[config.mk]
export PLATFORM = asap7
export DESIGN_NAME = turn_controller
export DESIGN_NICKNAME = d
export VERILOG_FILES = /design/src/rtl/turn_controller.sv
export SDC_FILE = /design/constraint.sdc
export NUM_CORES = 1
export LEC_CHECK = 0
export BUFFER_PORTS_ARGS = -buffer_cell BUFx3_ASAP7_75t_R
export CORE_ASPECT_RATIO = 0.8
export CORE_UTILIZATION = 45
export CORNER = TC
export CTS_BUF_LIST = BUFx4_ASAP7_75t_R
export CTS_CLUSTER_SIZE = 8
export DETAILED_ROUTE_END_ITERATION = 8
export PLACE_DENSITY = 0.72
export SYNTH_ARGS = -nofsm -noshare
export SYNTH_HDL_FRONTEND = slang
export SYNTH_SLANG_ARGS = --single-unit
[constraint.sdc]
# times in ps, capacitances in fF
create_clock -name clk -period 485 [get_ports clk]
set_clock_uncertainty 20 [all_clocks]
set_input_delay 24.25 -clock clk [delete_from_list [all_inputs] [get_ports clk]]
set_output_delay 24.25 -clock clk [all_outputs]
set_load 5 [all_outputs]
[src/rtl/turn_controller.sv]
// Turn sequencer for the two-player 9-card bidding game: turn order,
// card legality, handout strobes, per-round scoring and the final verdict.
module turn_controller #(
    parameter int NUM_ROUNDS = 9,
    parameter int CARD_W     = 9,
    parameter int SCORE_W    = 4
) (
    input  logic               clk,
    input  logic               resetn,
    input  logic [CARD_W-1:0]  p1_select,
    input  logic               p1_confirm,
    input  logic [CARD_W-1:0]  p2_select,
    input  logic               p2_confirm,
    input  logic [CARD_W-1:0]  p1_card,
    input  logic [CARD_W-1:0]  p2_card,
    input  logic [3:0]         p1_handcard,
    input  logic [3:0]         p2_handcard,
    output logic [CARD_W-1:0]  p1_cardselect,
    output logic [CARD_W-1:0]  p2_cardselect,
    output logic               handout_p1_pulse,
    output logic               handout_p2_pulse,
    output logic               p1_turn,
    output logic               p2_turn,
    output logic               invalid,
    output logic [3:0]         round,
    output logic [SCORE_W-1:0] p1_score,
    output logic [SCORE_W-1:0] p2_score,
    output logic [1:0]         round_winner,
    output logic               game_over,
    output logic [1:0]         winner
);

    typedef enum logic [2:0] {
        S_WAIT_FIRST,
        S_ISSUE_FIRST,
        S_WAIT_SECOND,
        S_ISSUE_SECOND,
        S_COMPARE,
        S_GAME_OVER
    } state_e;

    state_e             state_q, state_d;
    logic               leader_q, leader_d;
    logic [3:0]         round_q, round_d;
    logic [SCORE_W-1:0] s1_q, s1_d;
    logic [SCORE_W-1:0] s2_q, s2_d;
    logic [1:0]         rw_q, rw_d;
    logic [CARD_W-1:0]  cs1_q, cs1_d;
    logic [CARD_W-1:0]  cs2_q, cs2_d;
    logic               pls1_q, pls1_d;
    logic               pls2_q, pls2_d;
    logic               inv_q, inv_d;

    logic              second;
    logic              waiting;
    logic              mover_p2;
    logic              mv_confirm;
    logic [CARD_W-1:0] mv_sel;
    logic [CARD_W-1:0] mv_used;
    logic              onehot;
    logic              legal;

    // leader_q: 0 = p1 leads, 1 = p2 leads; the second mover is the other one
    assign second   = (state_q == S_WAIT_SECOND) || (state_q == S_ISSUE_SECOND);
    assign waiting  = (state_q == S_WAIT_FIRST) || (state_q == S_WAIT_SECOND);
    assign mover_p2 = leader_q ^ second;

    assign mv_confirm = mover_p2 ? p2_confirm : p1_confirm;
    assign mv_sel     = mover_p2 ? p2_select  : p1_select;
    assign mv_used    = mover_p2 ? p2_card    : p1_card;

    assign onehot = (mv_sel != '0) &&
                    ((mv_sel & (mv_sel - CARD_W'(1))) == '0);
    assign legal  = waiting && mv_confirm && onehot &&
                    ((mv_sel & mv_used) == '0);

    always_ff @(posedge clk or negedge resetn) begin
        if (!resetn) begin
            state_q  <= S_WAIT_FIRST;
            leader_q <= 1'b0;
            round_q  <= 4'd1;
            s1_q     <= '0;
            s2_q     <= '0;
            rw_q     <= 2'b00;
            cs1_q    <= '0;
            cs2_q    <= '0;
            pls1_q   <= 1'b0;
            pls2_q   <= 1'b0;
            inv_q    <= 1'b0;
        end else begin
            state_q  <= state_d;
            leader_q <= leader_d;
            round_q  <= round_d;
            s1_q     <= s1_d;
            s2_q     <= s2_d;
            rw_q     <= rw_d;
            cs1_q    <= cs1_d;
            cs2_q    <= cs2_d;
            pls1_q   <= pls1_d;
            pls2_q   <= pls2_d;
            inv_q    <= inv_d;
        end
    end

    always_comb begin
        state_d  = state_q;
        leader_d = leader_q;
        round_d  = round_q;
        s1_d     = s1_q;
        s2_d     = s2_q;
        rw_d     = rw_q;
        cs1_d    = cs1_q;
        cs2_d    = cs2_q;
        pls1_d   = 1'b0;
        pls2_d   = 1'b0;
        inv_d    = 1'b0;
        unique case (state_q)
            S_WAIT_FIRST, S_WAIT_SECOND: begin
                if (legal) begin
                    state_d = second ? S_ISSUE_SECOND : S_ISSUE_FIRST;
                    if (mover_p2) begin
                        cs2_d  = mv_sel;
                        pls2_d = 1'b1;
                    end else begin
                        cs1_d  = mv_sel;
                        pls1_d = 1'b1;
                    end
                end else if (mv_confirm) begin
                    inv_d = 1'b1;
                end
            end
            S_ISSUE_FIRST:  state_d = S_WAIT_SECOND;
            S_ISSUE_SECOND: state_d = S_COMPARE;
            S_COMPARE: begin
                unique case (1'b1)
                    (p1_handcard > p2_handcard): begin
                        s1_d     = s1_q + SCORE_W'(1);
                        rw_d     = 2'b01;
                        leader_d = 1'b0;
                    end
                    (p2_handcard > p1_handcard): begin
                        s2_d     = s2_q + SCORE_W'(1);
                        rw_d     = 2'b10;
                        leader_d = 1'b1;
                    end
                    default: rw_d = 2'b11;
                endcase
                if (round_q == 4'(NUM_ROUNDS)) begin
                    state_d = S_GAME_OVER;
                end else begin
                    round_d = round_q + 4'd1;
                    state_d = S_WAIT_FIRST;
                end
            end
            S_GAME_OVER: state_d = S_GAME_OVER;
            default:     state_d = S_WAIT_FIRST;
        endcase
    end

    always_comb begin
        p1_turn   = waiting && !mover_p2;
        p2_turn   = waiting && mover_p2;
        game_over = (state_q == S_GAME_OVER);
        winner    = 2'b00;
        if (game_over) begin
            unique case (1'b1)
                (s1_q > s2_q): winner = 2'b01;
                (s2_q > s1_q): winner = 2'b10;
                default:       winner = 2'b11;
            endcase
        end
    end

    assign p1_cardselect    = cs1_q;
    assign p2_cardselect    = cs2_q;
    assign handout_p1_pulse = pls1_q;
    assign handout_p2_pulse = pls2_q;
    assign invalid          = inv_q;
    assign round            = round_q;
    assign p1_score         = s1_q;
    assign p2_score         = s2_q;
    assign round_winner     = rw_q;

endmodule

# Yosys cells after proc, flatten, opt, wreduce, memory -nomap -nowiden
# Cells that the tools add are included.
# word_totals
ff_bits	39
word_cells	72
mem_count	0
output_inout_bits	40
latch_bits	0
romBits	0
ramBits	0
# op_classes
mul	0
eq_ne	7
reduce_logical	21
shift	0
magnitude_cmp	4
muxes	20
n_addsub	4
div_mod_pow	0
n_bitwise	5
# op_table
cell	n
9-bit AND	2
9-bit logical NOT	2
9-bit two-way mux	2
4-bit greater-than comparator	4
3-bit one-hot mux with 5 select lines	1
4-bit by 1-bit adder with 4-bit output, second input constant	3
1-bit two-way mux	10
9-bit nonzero test	1
9-bit by 1-bit subtractor with 9-bit output, second input constant	1
2-bit one-hot mux with 2 select lines	2
2-bit AND reduction	4
3-bit by 2-bit == test with 1-bit output, second input constant	2
3-bit == test, second input constant	2
1-bit logical AND	6
3-bit two-way mux	2
3-bit AND reduction	2
4-bit == test, second input constant	1
2-bit two-way mux	2
3-bit by 1-bit == test with 1-bit output, second input constant	1
3-bit logical NOT	1
1-bit logical OR	2
2-bit != test, second input constant	1
1-bit NOT	2
1-bit one-hot mux with 2 select lines	1
4 further kinds	4

# Logic depth before layout (Yosys ltp)
# Gate-level depths: netlist of the first run.
# logic_depth
ltp_word	12
ltp_mapped	10
depth_no_buf	8

# Least setup slack after synthesis of the first run
# No wires, ideal clock.
# synth_path
path_type	flip-flop to flip-flop
from	register leader_q
to	register cs2_q[0], in the netlist p2_cardselect[0]
path_stages_with_launch	10
setup_slack_ps	56.0
t_arrival_ps	390.1
setup_ps	19.0
path_buffers	1
required_time_ps	446.0
cell_sequence	DFFASRHQNx1 INVx4 OA211x2 OR4x2 OR3x1 AO32x1 OR5x2 BUFx6f NOR3x2 OA21x2
# synth_between
elab_chain_cells	9
word_cells_on_any_way	15
cone_classes	1 x add/sub; 3 x mux; 3 x bitwise; 8 x reduce/logical
# synth_lines
element	line	source
start, declared	43	logic leader_q, leader_d;
start signal, assigned	92	leader_q <= leader_d;
1-bit bitwise XOR (*)	66	assign mover_p2 = leader_q ^ second;
9-bit two-way mux	69	assign mv_sel = mover_p2 ? p2_select : p1_select;
9-bit by 1-bit subtractor with 9-bit output	73	((mv_sel & (mv_sel - CARD_W'(1))) == '0);
9-bit AND	73	
9-bit logical NOT	73	
1-bit logical AND	72	assign onehot = (mv_sel != '0) &&
1-bit logical AND (2 in a row)	74	assign legal = waiting && mv_confirm && onehot &&
3-bit AND reduction (no line)	--	
end signal, assigned	98	cs2_q <= cs2_d;
end, declared	49	logic [CARD_W-1:0] cs2_q, cs2_d;
# Every way passes the cells marked *; elsewhere a longest branch is shown, timed or not.
# A chain may end at the register's enable or synchronous reset.

# Worst setup path in the final report of the first run
# layout_path
from	register leader_q
to	register cs1_q[8], in the netlist p1_cardselect[8]
# layout_between
elab_chain_cells	9
word_cells_on_any_way	16
cone_classes	1 x add/sub; 3 x mux; 4 x bitwise; 8 x reduce/logical
# layout_lines
element	line	source
1-bit bitwise XOR (*)	66	
9-bit two-way mux	69	
9-bit by 1-bit subtractor with 9-bit output	73	
9-bit AND	73	
9-bit logical NOT	73	
1-bit logical AND	72	
1-bit logical AND (2 in a row)	74	
3-bit AND reduction (no line)	--	
end signal, assigned	97	cs1_q <= cs1_d;
end, declared	48	logic [CARD_W-1:0] cs1_q, cs1_d;
# Marked as above.

==> impl_metrics.env, run 1 <==
export IMPL_drt_total_wl_um=918
export IMPL_io_buffer_count=87
export IMPL_yosys_area_top_type="DFFASRHQNx1"
export IMPL_antenna_left=0
export IMPL_arrival_ps=490
export IMPL_yosys_top_cells_area="DFFASRHQNx1 39%, OR3x1 7.8%, OA21x2 6.6%"
export IMPL_rsz0062_at_grt="no"
export IMPL_cts_sinks=39
export IMPL_drv_slew=0
export IMPL_die_area_um2=126
export IMPL_die_height_um=10.3
export IMPL_via_per_inst=6.72
export IMPL_crit_family="simple AND/OR/NAND/NOR gates"
export IMPL_fin_util_pct=60.8
export IMPL_slowest_stage="DFFASRHQNx1"
export IMPL_final_setup_tns_ps=0
export IMPL_grt_pass1_wl_um=1430
export IMPL_yosysSeqAreaShare_pct=38.5
export IMPL_worstSetupStartpointType="flop"
export IMPL_routabilityCongestion=0.566
export IMPL_netlist_instances=285
export IMPL_clock_fmax_ghz=2.13
export IMPL_min_period_ps=470
export IMPL_fin_area_um2=50.5
export IMPL_hold_path_class="in2async"
export IMPL_wl_m2_um=346
export IMPL_hold_violations=0
export IMPL_fin_nets=471
export IMPL_power_density_mw_per_mm2=5920
export IMPL_rr_worst_depth=8
export IMPL_netlist_area_um2=38.4
export IMPL_p_leak_nw=42.1
export IMPL_area_growth_pct=31.6
export IMPL_synth_seq_cells=39
export IMPL_cp_end_kind="flop"
export IMPL_die_x_um=12.3
export IMPL_synth_top_area_share_pct=38.5
export IMPL_gr_total_overflow=0
export IMPL_placed_area_um2=49.1
export IMPL_synth_area_per_cell_um2=0.135
export IMPL_clkTransAtPathRegs_ps=25
export IMPL_ys_flop_type="DFFASRHQNx1"
export IMPL_routed_wl_m3_um=385
export IMPL_dp_hpwl_um=724
export IMPL_track_usage_pct=8.91
export IMPL_tightest_slew_ps=177
export IMPL_drive_gt1_share_pct=44.6
export IMPL_crit_buf_inv=1
export IMPL_pin_count=88
export IMPL_yosys_warnings=1
export IMPL_rows=30
export IMPL_fillerInstances=491
export IMPL_synth_distinct_cells=41
export IMPL_vias=3254
export IMPL_routed_top_layer="M5"
export IMPL_irDropWorstVdd_v=0.00202
export IMPL_dr_wl_m4_um=131
export IMPL_path_depth=8
export IMPL_start_util_pct=46.2
export IMPL_clk_path_buf_depth=2
export IMPL_h_tree_depth=2
export IMPL_drtIter0Drc=46
export IMPL_grt_pass1_vias=3077
export IMPL_drc=0
export IMPL_core_um2=83.1
export IMPL_n_antenna_cell=0
export IMPL_grt_max_degree=40
export IMPL_clk_latency_ps=57
export IMPL_cts_buffers=5
export IMPL_wl_per_cell_um=1.90
export IMPL_status="completed"
export IMPL_slew_limit_headroom_pct=44.6
export IMPL_cp_slowest_stage_delay_ps=94
export IMPL_drt_first_pass_iters=4
export IMPL_critPathMaxFanout=12
export IMPL_cts_root_buf="BUFx4"
export IMPL_finalSetupViolCount=0
export IMPL_cp_required_ps=505
export IMPL_worstPathCellList="INVx4 > AO21x1 > NAND2x1 > OR4x1 > AO32x1 > OR5x2 > NOR3x2 > OA21x2"
export IMPL_maxCapViolCount=0
export IMPL_cts_tree="done"
export IMPL_worstSetupPathType="reg2reg"
export IMPL_post_route_period_util_pct=96.8
export IMPL_async_flop_share_pct=100
[registers in the layout, summed over array words and instances, names as in the netlist]
register and flops:
leader_q 1, round 4, state_q 3, p2_cardselect 9, p1_score 4, p2_score 4, invalid 1, round_winner 2
handout_p2_pulse 1, handout_p1_pulse 1, p1_cardselect 9
[where the power goes]
group / internal (mW) / total (mW) / switching, mW
combinational: 0.0727 / 0.163 / 0.0901
clock: 0.0214 / 0.0560 / 0.0346
sequential: 0.0745 / 0.0802 / 0.00564
[per-layer routing]
layer	vias to the layer above	GRT usage, %
M1	1230	-
M2	1717	21.2
M3	254	15.7
M4	53	3.46
M5	0	3.66
M6	0	0
M7	-	0
[cell families (layout without fill, tap and decap cells)]
logic type                 count (synthesis)  count (layout)  share of synthesized area [%]
and+or+nand+nor                          102             103                           26.0
AOI/OAI and AO/OA                         68              68                           20.8
buffers and inverters                     59             159                           8.05
DFF                                       39              39                           38.5
xor gates and xnor gates                  14              14                           5.85
adders and majority gates                  2               2                          0.684
other                                      1              39                          0.114
[Yosys cell counts, drive strengths merged, types with 2 or more instances]
master,number
AO211,2
OAI21,5
NOR2,5
AO222,3
OR3,34
OA211,6
NOR3,2
INV,50
AO31,2
OR2,6
BUF,9
OA21,25
AND3,14
XNOR2,11
DFFASRHQN,39
NAND2,9
AOI21,5
AO21,15
OR5,2
XOR2,3
AND2,8
OR4,12
MAJ,2
AND4,8
[final timing paths]
check | startpoint | end | slack [ps]
max reg2reg | leader_q | p1_cardselect[8] | 15
min in group clk | p2_confirm | invalid | 4
max | leader_q | p1_cardselect[8] | 15
min reg2reg | round_winner[0] | round_winner[0] | 39
max in group asynchronous | resetn | round[0] | 365
min | resetn | p2_cardselect[2] | 4
[layout make-up]
| type | instances | area [um2] | area share, % |
|---|---|---|---|
| Multi-Input combinational cell | 187 | 20.6 | 40.7 |
| Inverter | 50 | 2.25 | 4.44 |
| Clock buffer | 5 | 0.510 | 1.01 |
| Tap cell | 60 | 1.75 | 3.46 |
| Sequential cell | 39 | 14.8 | 29.3 |
| Tie cell | 39 | 1.71 | 3.38 |
| Timing Repair Buffer | 101 | 8.72 | 17.3 |
| Clock inverter | 3 | 0.233 | 0.462 |
[placed cells by master (no fill, tap or decap), drive strengths merged, types with 2 or more instances in the layout]
| cell | count |
|---|---|
| AOI21 | 5 |
| NOR2 | 5 |
| AND4 | 8 |
| AO222 | 3 |
| AND3 | 14 |
| OAI21 | 5 |
| OA211 | 6 |
| AO21 | 15 |
| AND2 | 8 |
| XNOR2 | 11 |
| OR4 | 12 |
| DFFASRHQN | 39 |
| AO31 | 2 |
| BUF | 106 |
| OR3 | 34 |
| MAJ | 2 |
| OR2 | 6 |
| INV | 53 |
| NAND2 | 9 |
| OA21 | 25 |
| TIEHI | 39 |
| XOR2 | 3 |
| AO211 | 2 |
| NOR3 | 2 |
| OR5 | 3 |
[worst min-delay path, stage by stage]
cell and delay (ps):
BUFx2 13, BUFx3 14, BUFx2 72
[through the flow]
step	total power [mW]	setup slack [ps]	instances	hold WS, ps
global route	0.309	4.21	484	2.71
detailed placement	0.241	8.75	467	26.4
finish	0.299	15.4	484	4.03
CTS	0.298	4.15	483	3.16
global placement	0.240	12.0	467	25.7
floorplan	0.201	56.0	323	-22.4
[timing repair]
item / CTS / global route
setup buffers: 0 / 0
hold endpoints to repair: 44 / 0
resized for setup: 0 / 0
hold buffers: 8 / 0
endpoints found under the setup margin: 0 / 20
Power figures use the tool's default switching activity.
==> run 2: changes to the inputs <==
==> constraint.sdc (replaced) <==
# times in ps, capacitances in fF
create_clock -name clk -period 580 [get_ports clk]
set_clock_uncertainty 20 [all_clocks]
set_input_delay 29 -clock clk [delete_from_list [all_inputs] [get_ports clk]]
set_output_delay 29 -clock clk [all_outputs]
set_load 5 [all_outputs]
==> impl_metrics.env, run 2 (synthesis gave the netlist of run 1 again) <==
export IMPL_track_usage_pct=9.00
export IMPL_cts_sinks=39
export IMPL_n_antenna_cell=0
export IMPL_drtIter0Drc=55
export IMPL_fin_nets=470
export IMPL_worstSetupPathType="reg2reg"
export IMPL_power_density_mw_per_mm2=4880
export IMPL_tightest_slew_ps=176
export IMPL_die_x_um=12.3
export IMPL_grt_max_degree=39
export IMPL_timing_rr_start="leader_q"
export IMPL_die_area_um2=126
export IMPL_h_tree_depth=2
export IMPL_rsz0062_at_grt="no"
export IMPL_fin_area_um2=50.3
export IMPL_finalSetupViolCount=0
export IMPL_core_um2=83.1
export IMPL_vias=3269
export IMPL_min_period_ps=521
export IMPL_routed_wl_m3_um=386
export IMPL_status="completed"
export IMPL_grt_pass1_wl_um=1450
export IMPL_clkTransAtPathRegs_ps=25
export IMPL_multiInputGateArea_um2=20.5
export IMPL_cp_end_kind="flop"
export IMPL_crit_buf_inv=2
export IMPL_clk_path_buf_depth=2
export IMPL_cts_buffers=5
export IMPL_worstSetupStartpointType="flop"
export IMPL_timing_rr_end="invalid"
export IMPL_crit_top_cell="AO21x1"
export IMPL_wl_per_cell_um=1.88
export IMPL_cts_setup_buffers=0
export IMPL_whs_path_depth=4
export IMPL_rows=30
export IMPL_irDropWorstVdd_v=0.00191
export IMPL_post_route_period_util_pct=89.8
export IMPL_drt_total_wl_um=909
export IMPL_dp_hpwl_um=717
export IMPL_routabilityCongestion=0.565
export IMPL_antenna_left=0
export IMPL_slowest_stage="OR5x2"
export IMPL_path_depth=9
export IMPL_drive_gt1_share_pct=44.7
export IMPL_cts_tree="done"
export IMPL_drc=0
export IMPL_pwr_share_comb_pct=53.9
export IMPL_critPathMaxFanout=23
export IMPL_arrival_ps=554
export IMPL_hold_path_class="in2reg"
export IMPL_start_util_pct=46.2
export IMPL_final_cell_mix="89 x BUFx3, 48 x INVx1, 39 x DFFASRHQNx1, 39 x TIEHIx1, 34 x OR3x1"
export IMPL_pin_count=88
export IMPL_p_leak_nw=41.7
export IMPL_p_switching_uw=107
export IMPL_io_buffer_count=87
export IMPL_internal_power_uw=139
export IMPL_fillerInstances=497
export IMPL_seq_area_um2=14.8
export IMPL_slew_limit_headroom_pct=44.9
export IMPL_cp_required_ps=613
export IMPL_gr_total_overflow=0
export IMPL_via_per_inst=6.77
export IMPL_worstPathCellList="INVx4 > AO21x1 > NAND2x1 > AO21x1 > OR4x1 > OR5x2 > OR2x4 > OA21x2 > BUFx2"
export IMPL_clock_fmax_ghz=1.92
export IMPL_rrSetupSlack_ps=59
export IMPL_p_total_uw=246
export IMPL_placed_area_um2=48.7
export IMPL_maxCapViolCount=0
export IMPL_die_height_um=10.3
export IMPL_final_setup_tns_ps=0
export IMPL_worstHoldEndpoint="p1_cardselect[1]"
export IMPL_final_common_cell="BUFx3"
export IMPL_drt_first_pass_iters=3
export IMPL_crit_family="simple AND/OR/NAND/NOR gates"
export IMPL_cts_root_buf="BUFx4"
export IMPL_drv_slew=0
export IMPL_switching_share_pct=43.5
export IMPL_pwr_share_seq_pct=27.1
export IMPL_dr_wl_m4_um=111
export IMPL_wl_m2_um=356
export IMPL_area_growth_pct=31.2
export IMPL_clkPwrFrac_pct=19.0
export IMPL_grt_pass1_vias=3083
export IMPL_min_from="p1_select[1]"
export IMPL_hold_violations=0
export IMPL_clk_latency_ps=56
export IMPL_cp_slowest_stage_delay_ps=97
export IMPL_rr_worst_depth=9
run 2: per-layer routing:
metal  GRT usage [%]  share of wire [%]
M2              21.7                 39
M4              3.49                 12
M3              15.7                 42
M7                 0                  0
M5              3.59                5.9
M6                 0                  0
run 2: area by class of cell:
type / instances / share of cell area (%)
sequential: 39 / 29.4
clock buffer: 5 / 1.01
clock inverter: 3 / 0.463
inverter: 50 / 4.46
multi-input combinational: 186 / 40.6
tie: 39 / 3.39
tap: 60 / 3.48
timing repair buffer: 101 / 17.2
run 2: power by group through the flow:
stage,registers [mW],clock network [mW],logic (mW)
after floorplan,0.0680,0,0.100
after global placement,0.0683,0,0.128
after detailed placement,0.0685,0,0.129
after CTS,0.0667,0.0472,0.132
after global routing,0.0672,0.0493,0.137
final,0.0667,0.0467,0.132
run 2: how the worst max path moves through the flow:
stage                  start  slack [ps]                to
floorplan           leader_q         151  p2_cardselect[0]
global placement    leader_q          83        state_q[0]
detailed placement  leader_q          80        state_q[0]
CTS                 leader_q          67           invalid
global route        leader_q          46           invalid
finish              leader_q          59           invalid
run 2: worst reg2reg max path: stages, from the launching register on:
cell and delay [ps]:
DFFASRHQNx1 91, INVx4 23, AO21x1 56, NAND2x1 60, AO21x1 41, OR4x1 38, OR5x2 97, OR2x4 55
OA21x2 19, BUFx2 18
run 2: metrics by stage:
step / hold WS, ps / cells / utilization (%) / setup slack, ps
CTS: 10.9 / 483 / 60.6 / 67.3
detailed placement: 30.8 / 463 / 58.6 / 80.0
finish: 11.8 / 483 / 60.6 / 59.2
floorplan: -17.7 / 323 / - / 151
global route: 11.1 / 483 / 60.6 / 45.6
global placement: 30.3 / 463 / 58.6 / 83.3
run 2: repair_timing:
| action | CTS | global route |
|---|---|---|
| hold endpoints to repair | 44 | 0 |
| resized for setup | 0 | 0 |
| hold buffers | 12 | 0 |
| endpoints found under the setup margin | 0 | 0 |
==> run 3: changes to the inputs <==
--- a/config.mk
+++ b/config.mk
@@ -7,6 +7,7 @@
 export LEC_CHECK = 0
 export BUFFER_PORTS_ARGS = -buffer_cell BUFx3_ASAP7_75t_R
 export CORE_ASPECT_RATIO = 0.8
+export CORE_MARGIN = 1
 export CORE_UTILIZATION = 45
 export CORNER = TC
 export CTS_BUF_LIST = BUFx4_ASAP7_75t_R
==> constraint.sdc (replaced) <==
# times in ps, capacitances in fF
create_clock -name clk -period 580 [get_ports clk]
set_clock_uncertainty 20 [all_clocks]
set_input_delay 87 -clock clk [delete_from_list [all_inputs] [get_ports clk]]
set_output_delay 87 -clock clk [all_outputs]
set_load 5 [all_outputs]
==> impl_metrics.env, run 3 (synthesis gave the netlist of run 1 again) <==
export IMPL_grt_pass1_wl_um=1410
export IMPL_wl_per_cell_um=1.89
export IMPL_maxCapViolCount=0
export IMPL_finalSetupViolCount=0
export IMPL_drtIter0Drc=103
export IMPL_power_density_mw_per_mm2=4910
export IMPL_drc=0
export IMPL_cp_end_kind="flop"
export IMPL_cts_root_buf="BUFx4"
export IMPL_cts_sinks=39
export IMPL_cts_setup_buffers=0
export IMPL_drt_total_wl_um=889
export IMPL_drive_gt1_share_pct=43.1
export IMPL_clk_path_buf_depth=2
export IMPL_h_tree_depth=2
export IMPL_postCtsHoldBufs=0
export IMPL_die_x_um=12.3
export IMPL_slowest_stage="OR5x2"
export IMPL_cts_resized=0
export IMPL_rows=30
export IMPL_wl_m2_um=349
export IMPL_status="completed"
export IMPL_track_usage_pct=8.78
export IMPL_pin_count=88
export IMPL_n_antenna_cell=0
export IMPL_die_height_um=10.3
export IMPL_area_growth_pct=28.9
export IMPL_slew_limit_headroom_pct=61.9
export IMPL_clk_latency_ps=56
export IMPL_cts_tree="done"
export IMPL_dp_worst_setup_slack_ps=74.8
export IMPL_clock_fmax_ghz=1.95
export IMPL_cp_required_ps=600
export IMPL_hold_path_class="in2async"
export IMPL_grtUsagem4_pct=3.01
export IMPL_setup_slack_ps=67.9
export IMPL_gr_total_overflow=0
export IMPL_critPathMaxFanout=23
export IMPL_cp_slowest_stage_delay_ps=98
export IMPL_antenna_left=0
export IMPL_fin_nets=458
export IMPL_core_um2=83.1
export IMPL_drt_first_pass_iters=4
export IMPL_clkTransAtPathRegs_ps=25
export IMPL_crit_top_cell="NAND2x1"
export IMPL_final_cell_mix="89 x BUFx3, 48 x INVx1, 39 x DFFASRHQNx1, 39 x TIEHIx1, 34 x OR3x1"
export IMPL_worstPathCellList="INVx4 > AO21x1 > NAND2x1 > OR4x1 > AO32x1 > OR5x2 > OR2x4 > NAND2x1"
export IMPL_timing_hold_ws_ps=22.4
export IMPL_final_setup_tns_ps=0
export IMPL_dr_wl_m4_um=116
export IMPL_tightest_slew_ps=122
export IMPL_busiest_layer="M2"
export IMPL_start_util_pct=46.2
export IMPL_min_period_ps=512
export IMPL_final_common_cell="BUFx3"
export IMPL_dp_hpwl_um=716
export IMPL_routabilityCongestion=0.565
export IMPL_drv_slew=0
export IMPL_rsz0062_at_grt="no"
export IMPL_worstSetupPathType="reg2reg"
export IMPL_hold_violations=0
export IMPL_post_route_period_util_pct=88.3
export IMPL_via_per_inst=6.72
export IMPL_p_leak_nw=40.9
export IMPL_m2_usage_pct=22.3
export IMPL_die_area_um2=126
export IMPL_grt_pass1_vias=2935
export IMPL_io_buffer_count=87
export IMPL_cts_buffers=5
export IMPL_irDropWorstVdd_v=0.00187
export IMPL_routed_wl_m3_um=366
export IMPL_worstSetupStartpointType="flop"
export IMPL_grt_max_degree=40
export IMPL_vias=3167
export IMPL_m3_usage_pct=14.4
export IMPL_arrival_ps=532
-- run 3: area by class of cell --
class                           instances  area [um2]
Tie cell                               39        1.71
Multi-Input combinational cell        186        20.5
Tap cell                               60        1.75
Clock buffer                            5       0.510
Sequential cell                        39        14.8
Fill cell                             514        33.6
Timing Repair Buffer                   89        7.79
Inverter                               50        2.25
Clock inverter                          3       0.233
-- run 3: path summary, 6_finish.rpt --
path	from	endpoint	slack, ps	depth (start not counted)
max	leader_q	state_q[0]	68	8
min	resetn	p2_cardselect[1]	22	1
max reg2reg	leader_q	state_q[0]	68	8
min reg2reg	round_winner[1]	round_winner[1]	38	1
max in group asynchronous	resetn	round[0]	456	1
min in group clk	round_winner[1]	round_winner[1]	38	1
-- run 3: power by group --
part	leakage, nW	internal (mW)	switching (mW)
Clock	0.853	0.0179	0.0287
Sequential	5.96	0.0623	0.00433
Combinational	34.1	0.0571	0.0727
-- run 3: per-stage QoR --
stage	total power, mW	instance area, um2	utilization (%)	cells
floorplan	0.168	40.0	-	323
global placement	0.197	48.7	58.6	463
detailed placement	0.197	48.7	58.6	463
CTS	0.243	49.5	59.5	471
global route	0.252	49.5	59.5	471
finish	0.243	49.5	59.5	471
-- run 3: per-layer routing --
layer / up-vias / share of wire [%]
M6: 0 / 0
M5: 0 / 6.3
M7: - / 0
M4: 51 / 13
M2: 1663 / 39
M1: 1199 / -
M3: 254 / 41
-- run 3: worst max-delay path, delay by kind of cell (launching register included) --
kind / cells / cell delay, ps
flip-flops: 1 / 92
buffers and inverters: 1 / 22
AO/OA/AOI/OAI: 2 / 86
AND/OR/NAND/NOR: 5 / 269
